[config.mk]
export PLATFORM = asap7
export DESIGN_NAME = serial_alu
export DESIGN_NICKNAME = d
export VERILOG_FILES = /design/src/rtl/serial_alu_pkg.sv /design/src/rtl/serial_alu_alu1.sv /design/src/rtl/serial_alu.sv
export SDC_FILE = /design/constraint.sdc
export NUM_CORES = 1
export LEC_CHECK = 0
export BUFFER_PORTS_ARGS = -buffer_cell BUFx2_ASAP7_75t_R
export CAP_MARGIN = 40
export CORE_MARGIN = 1
export CORE_UTILIZATION = 30
export CORNER = TC
export DETAILED_ROUTE_END_ITERATION = 8
export GPL_ROUTABILITY_DRIVEN = 0
export HOLD_SLACK_MARGIN = 5.0
export SETUP_SLACK_MARGIN = 50.0
export SLEW_MARGIN = 20
export SYNTH_ARGS = -nofsm -noshare
export SYNTH_HDL_FRONTEND = slang
export SYNTH_HIERARCHICAL = 1
export SYNTH_MINIMUM_KEEP_SIZE = 0
export SYNTH_SLANG_ARGS = --single-unit
[constraint.sdc]
# times in ps, capacitances in fF
create_clock -name clk_i -period 770 [get_ports clk_i]
set_clock_uncertainty 10 [all_clocks]
set_input_delay 231 -clock clk_i [delete_from_list [all_inputs] [get_ports clk_i]]
set_output_delay 231 -clock clk_i [all_outputs]
set_load 2 [all_outputs]
[src/rtl/serial_alu_pkg.sv]
// Shared encodings for the bit-serial ALU: operation codes and sequencer states.
package serial_alu_pkg;

    typedef enum logic [1:0] {
        OP_AND  = 2'b00,
        OP_OR   = 2'b01,
        OP_ADD  = 2'b10,
        OP_ZERO = 2'b11
    } op_e;

    typedef enum logic [1:0] {
        IDLE = 2'b00,
        BUSY = 2'b01,
        DONE = 2'b10
    } state_e;

endpackage

[src/rtl/serial_alu_alu1.sv]
// One-bit ALU slice: the only datapath logic of the serial ALU.
module serial_alu_alu1
    import serial_alu_pkg::*;
(
    input  logic a,
    input  logic b,
    input  logic c,
    input  op_e  op,
    output logic res,
    output logic cout
);

    always_comb begin
        res = 1'b0;
        case (op)
            OP_AND:  res = a & b;
            OP_OR:   res = a | b;
            OP_ADD:  res = a ^ b ^ c;
            default: res = 1'b0;
        endcase
    end

    // Carry is produced for every op; the top gates it to ADD when presenting it.
    assign cout = (a & b) | (c & (a ^ b));

endmodule

[src/rtl/serial_alu.sv]
// Bit-serial WIDTH-bit ALU sequencer: operands shift LSB-first through one
// 1-bit slice, with the slice carry held in a flop between bits.
module serial_alu
    import serial_alu_pkg::*;
#(
    parameter int WIDTH = 32
) (
    input  logic             clk_i,
    input  logic             rst_ni,
    input  logic             req_valid_i,
    output logic             req_ready_o,
    input  logic [WIDTH-1:0] a_i,
    input  logic [WIDTH-1:0] b_i,
    input  logic [1:0]       op_i,
    input  logic             sub_i,
    output logic             resp_valid_o,
    input  logic             resp_ready_i,
    output logic [WIDTH-1:0] result_o,
    output logic             carry_o,
    output logic             zero_o
);

    localparam int CW = $clog2(WIDTH);
    localparam logic [CW-1:0] LAST = CW'(WIDTH - 1);

    state_e           state, next_state;
    logic [WIDTH-1:0] a_sh, b_sh, result_sh;
    logic [CW-1:0]    cnt;
    op_e              op_q;
    logic             sub_q;
    logic             carry_q;
    logic             accept;
    logic             sub_eff;
    logic             slice_res, slice_cout;

    always_ff @(posedge clk_i or negedge rst_ni) begin
        if (!rst_ni) state <= IDLE;
        else         state <= next_state;
    end

    always_comb begin
        next_state   = state;
        req_ready_o  = 1'b0;
        resp_valid_o = 1'b0;
        accept       = 1'b0;
        case (state)
            IDLE: begin
                req_ready_o = 1'b1;
                accept      = req_valid_i;
                if (req_valid_i) next_state = BUSY;
            end
            BUSY: begin
                if (cnt == LAST) next_state = DONE;
            end
            DONE: begin
                resp_valid_o = 1'b1;
                if (resp_ready_i) next_state = IDLE;
            end
            default: next_state = IDLE;
        endcase
    end

    // Subtraction inverts B bit by bit and seeds the carry flop with 1.
    assign sub_eff = (op_q == OP_ADD) & sub_q;

    serial_alu_alu1 alu1 (
        .a    (a_sh[0]),
        .b    (b_sh[0] ^ sub_eff),
        .c    (carry_q),
        .op   (op_q),
        .res  (slice_res),
        .cout (slice_cout)
    );

    always_ff @(posedge clk_i or negedge rst_ni) begin
        if (!rst_ni) begin
            a_sh      <= '0;
            b_sh      <= '0;
            result_sh <= '0;
            cnt       <= '0;
            op_q      <= OP_AND;
            sub_q     <= 1'b0;
            carry_q   <= 1'b0;
        end else if (accept) begin
            a_sh    <= a_i;
            b_sh    <= b_i;
            op_q    <= op_e'(op_i);
            sub_q   <= sub_i;
            carry_q <= (op_e'(op_i) == OP_ADD) & sub_i;
            cnt     <= '0;
        end else if (state == BUSY) begin
            a_sh      <= {1'b0, a_sh[WIDTH-1:1]};
            b_sh      <= {1'b0, b_sh[WIDTH-1:1]};
            result_sh <= {slice_res, result_sh[WIDTH-1:1]};
            carry_q   <= slice_cout;
            cnt       <= cnt + 1'b1;
        end
    end

    assign result_o = result_sh;
    assign carry_o  = carry_q & (op_q == OP_ADD);
    assign zero_o   = (result_sh == '0);

endmodule
==> impl_metrics.toml <==
[layout]
areaGrowthSynthToFinish_pct = 20.82
fin_cells = 817
design_area_um2 = 90.21
layout.cells.most_common = "INVx1"
antennaDiodeCount = 0
nets = 768
drive_above_1_share_pct = 26.53
final_cell_mix = "INVx1, DFFASRHQNx1, TIEHIx1, BUFx2, AO21x1"

[outcome]
status = "completed"

[setup_path]
cp-start-kind = "register"
critPathCaptureType = "output port"
r2r_setup_slack_ps = 340
crit_arrival_ps = 284
r2r-start = "state[0]"
regToRegEndpoint = "a_sh[9]"
crit_fanout = 25
reg2reg_depth = 3
required_ps = 529
setup.worst_path.class = "register to output port"

[hold_path]
whs_path_depth = 2
hold_path_class = "register to register"
hp-start = "b_sh[6]"
min_to = "b_sh[6]"

[floorplan]
dieArea_um2 = 316.0
die_w_um = 17.78
rows = 58
pin_count = 107
fp.coreArea_um2 = 246.1
fp.dieH_um = 17.78
start_util_pct = 30.34

[place]
pre_cts_ws_ps = 270.2
dpl.cell_count = 799
io_buffer_count = 106
placed_cell_area_um2 = 87.51
place_hpwl_mm = 1.035

[global_routing]
grt_pass1_vias = 4984
grt_max_degree = 74
overflow = 0
grt_usage_pct = 5.992
grt_pass1_wl_mm = 2.478

[sta]
fin_crit_sh_pct = 68.17
finalHoldViolCount = 0
tightestPinTransition_ps = 241.2
final_max_slew_viol_count = 0
rsz0062_at_grt = "no"
setup_tns_ps = 0
setup_ws_ps = 245.1
fmax_mhz = 1905
period_needed_ps = 524.9
setup_viol = 0
slew_headroom_pct = 24.63

[power_and_ir_drop]
intPower_mw = 0.5069
power_frac_seq_pct = 38.5
switchingPower_mw = 0.2846
power_leakage_nw = 56.38
finalPower_mw = 0.7916
powerDensity_nw_per_um2 = 8775
ir_drop_mv = 2.744
power.share.clock_pct = 11.9
combPwrFrac_pct = 49.6
swShare_pct = 35.95

[yosys]
ys_seq_area_share_pct = 54.33
synth_area_per_cell_um2 = 0.1473
ys_ff_latch = 107
yosys_warnings = 33
netlist_instances = 507
ys_types = 33
synth_area_um2 = 74.66

[cts]
cts_max_level = 3
cts_buffer_depth = 2
cts_sinks = 107
clk_pin_slew_ps = 34
worstSkewPairLatency_ps = 70
cts_resized = 0
cts_setup_buffers = 0
cts_buffers = 9
ctsHoldBuffers = 0
cts_tree = "done"
cts-root-buf = "BUFx4"

[route]
wl_mm = 1.565
detail_route.first_pass.iterations = 4
routedWlPerCell_um = 1.916
vias_per_cell = 6.670
ant_nets = 0
drt-m2-wl_um = 629
routed-wl-m3_um = 716
dr_wl_m4_um = 151
route.detailed.drc = 0
drt_first_iter_violations = 206
vias = 5449

[flow_run]
max-cap-violations = 0
[worst max-delay path, cell delays in order, from the launching register on]
cell         delay (ps)
DFFASRHQNx1         145
AND2x2               46
BUFx2                22
[kinds of logic (layout without fill, tap and decap cells)]
logic type,Yosys count,count (layout),share of synthesized area (%)
fa+ha+maj,2,2,0.4491
other cells,1,107,0.05858
buf+inv,152,240,11.40
simple gates,69,69,9.041
compound gates,175,175,24.51
xor+xnor,1,1,0.2148
flops,107,107,54.33
[worst max-delay path by stage]
stage | start | endpoint | slack [ps] | cells past startpoint
after detailed placement | req_valid_i | a_sh[8] | 270 | 4
after CTS | state[0] | req_ready_o | 241 | 2
after floorplan | state[1] | req_ready_o | 354 | 3
after global routing | state[0] | req_ready_o | 230 | 2
after global placement | req_valid_i | a_sh[7] | 271 | 4
final | state[0] | req_ready_o | 245 | 2
[metrics by stage]
| stage | hold slack, ps | util [%] |
|---|---|---|
| global placement | 59.71 | 35.43 |
| global route | 59.30 | 36.66 |
| finish | 58.17 | 36.66 |
| detailed placement | 59.53 | 35.56 |
| floorplan | 57.86 | - |
| CTS | 58.45 | 36.47 |
[registers in the layout, summed over array words and instances, names as in the netlist]
signal / count
state: 2
cnt: 5
carry_q: 1
result_o: 32
op_q: 2
sub_q: 1
b_sh: 32
a_sh: 32
[power groups by stage]
| stage | sequential [mW] | combinational, mW | clock (mW) |
|---|---|---|---|
| 5_1_grt | 0.309 | 0.414 | 0.102 |
| 6_report | 0.305 | 0.392 | 0.0943 |
| 3_3_place_gp | 0.310 | 0.386 | 0 |
| 4_1_cts | 0.305 | 0.389 | 0.0966 |
| 3_5_place_dp | 0.311 | 0.388 | 0 |
| 2_1_floorplan | 0.302 | 0.350 | 0 |
[synth_stat cells, drive strengths merged]
cell type	n	area (um^2)
INV	111	4.870
DFFASRHQN	107	40.56
AO21	72	6.371
AO32	62	7.232
BUF	41	3.645
OR3	35	3.062
OA21	32	3.266
AND4	9	0.9185
AND2	6	0.5249
AND3	5	0.5540
AND5	5	0.5832
OA211	4	0.4666
NOR2	3	0.2624
AO31	2	0.4666
AO211	1	0.2333
AO22	1	0.1458
FA	1	0.2041
MAJ	1	0.1312
NAND2	1	0.08748
NAND3	1	0.2916
NOR3	1	0.1604
OAI21	1	0.1166
OR2	1	0.08748
OR4	1	0.1021
OR5	1	0.1166
TIEHI	1	0.04374
XNOR2	1	0.1604
[cell type report]
class                   instances  area, um^2
well taps                     116       3.383
flip-flops and latches        107       40.56
tie cells                     107       4.680
inverters                     111       4.870
repair buffers                113       8.938
clock buffers                  10       1.123
fillers                      1240       155.9
clock inverters                 6       1.108
multi-input cells             247       25.54
[layer usage]
metal / vias to the layer above / track usage (%) / part of all wire, %
M5: 0 / 2.004 / 4.3
M4: 50 / 2.171 / 9.6
M3: 328 / 10.95 / 46
M6: 0 / 0 / 0
M1: 2027 / - / -
M2: 3044 / 14.56 / 40
M7: - / 0 / 0
Power figures use the tool's default switching activity.
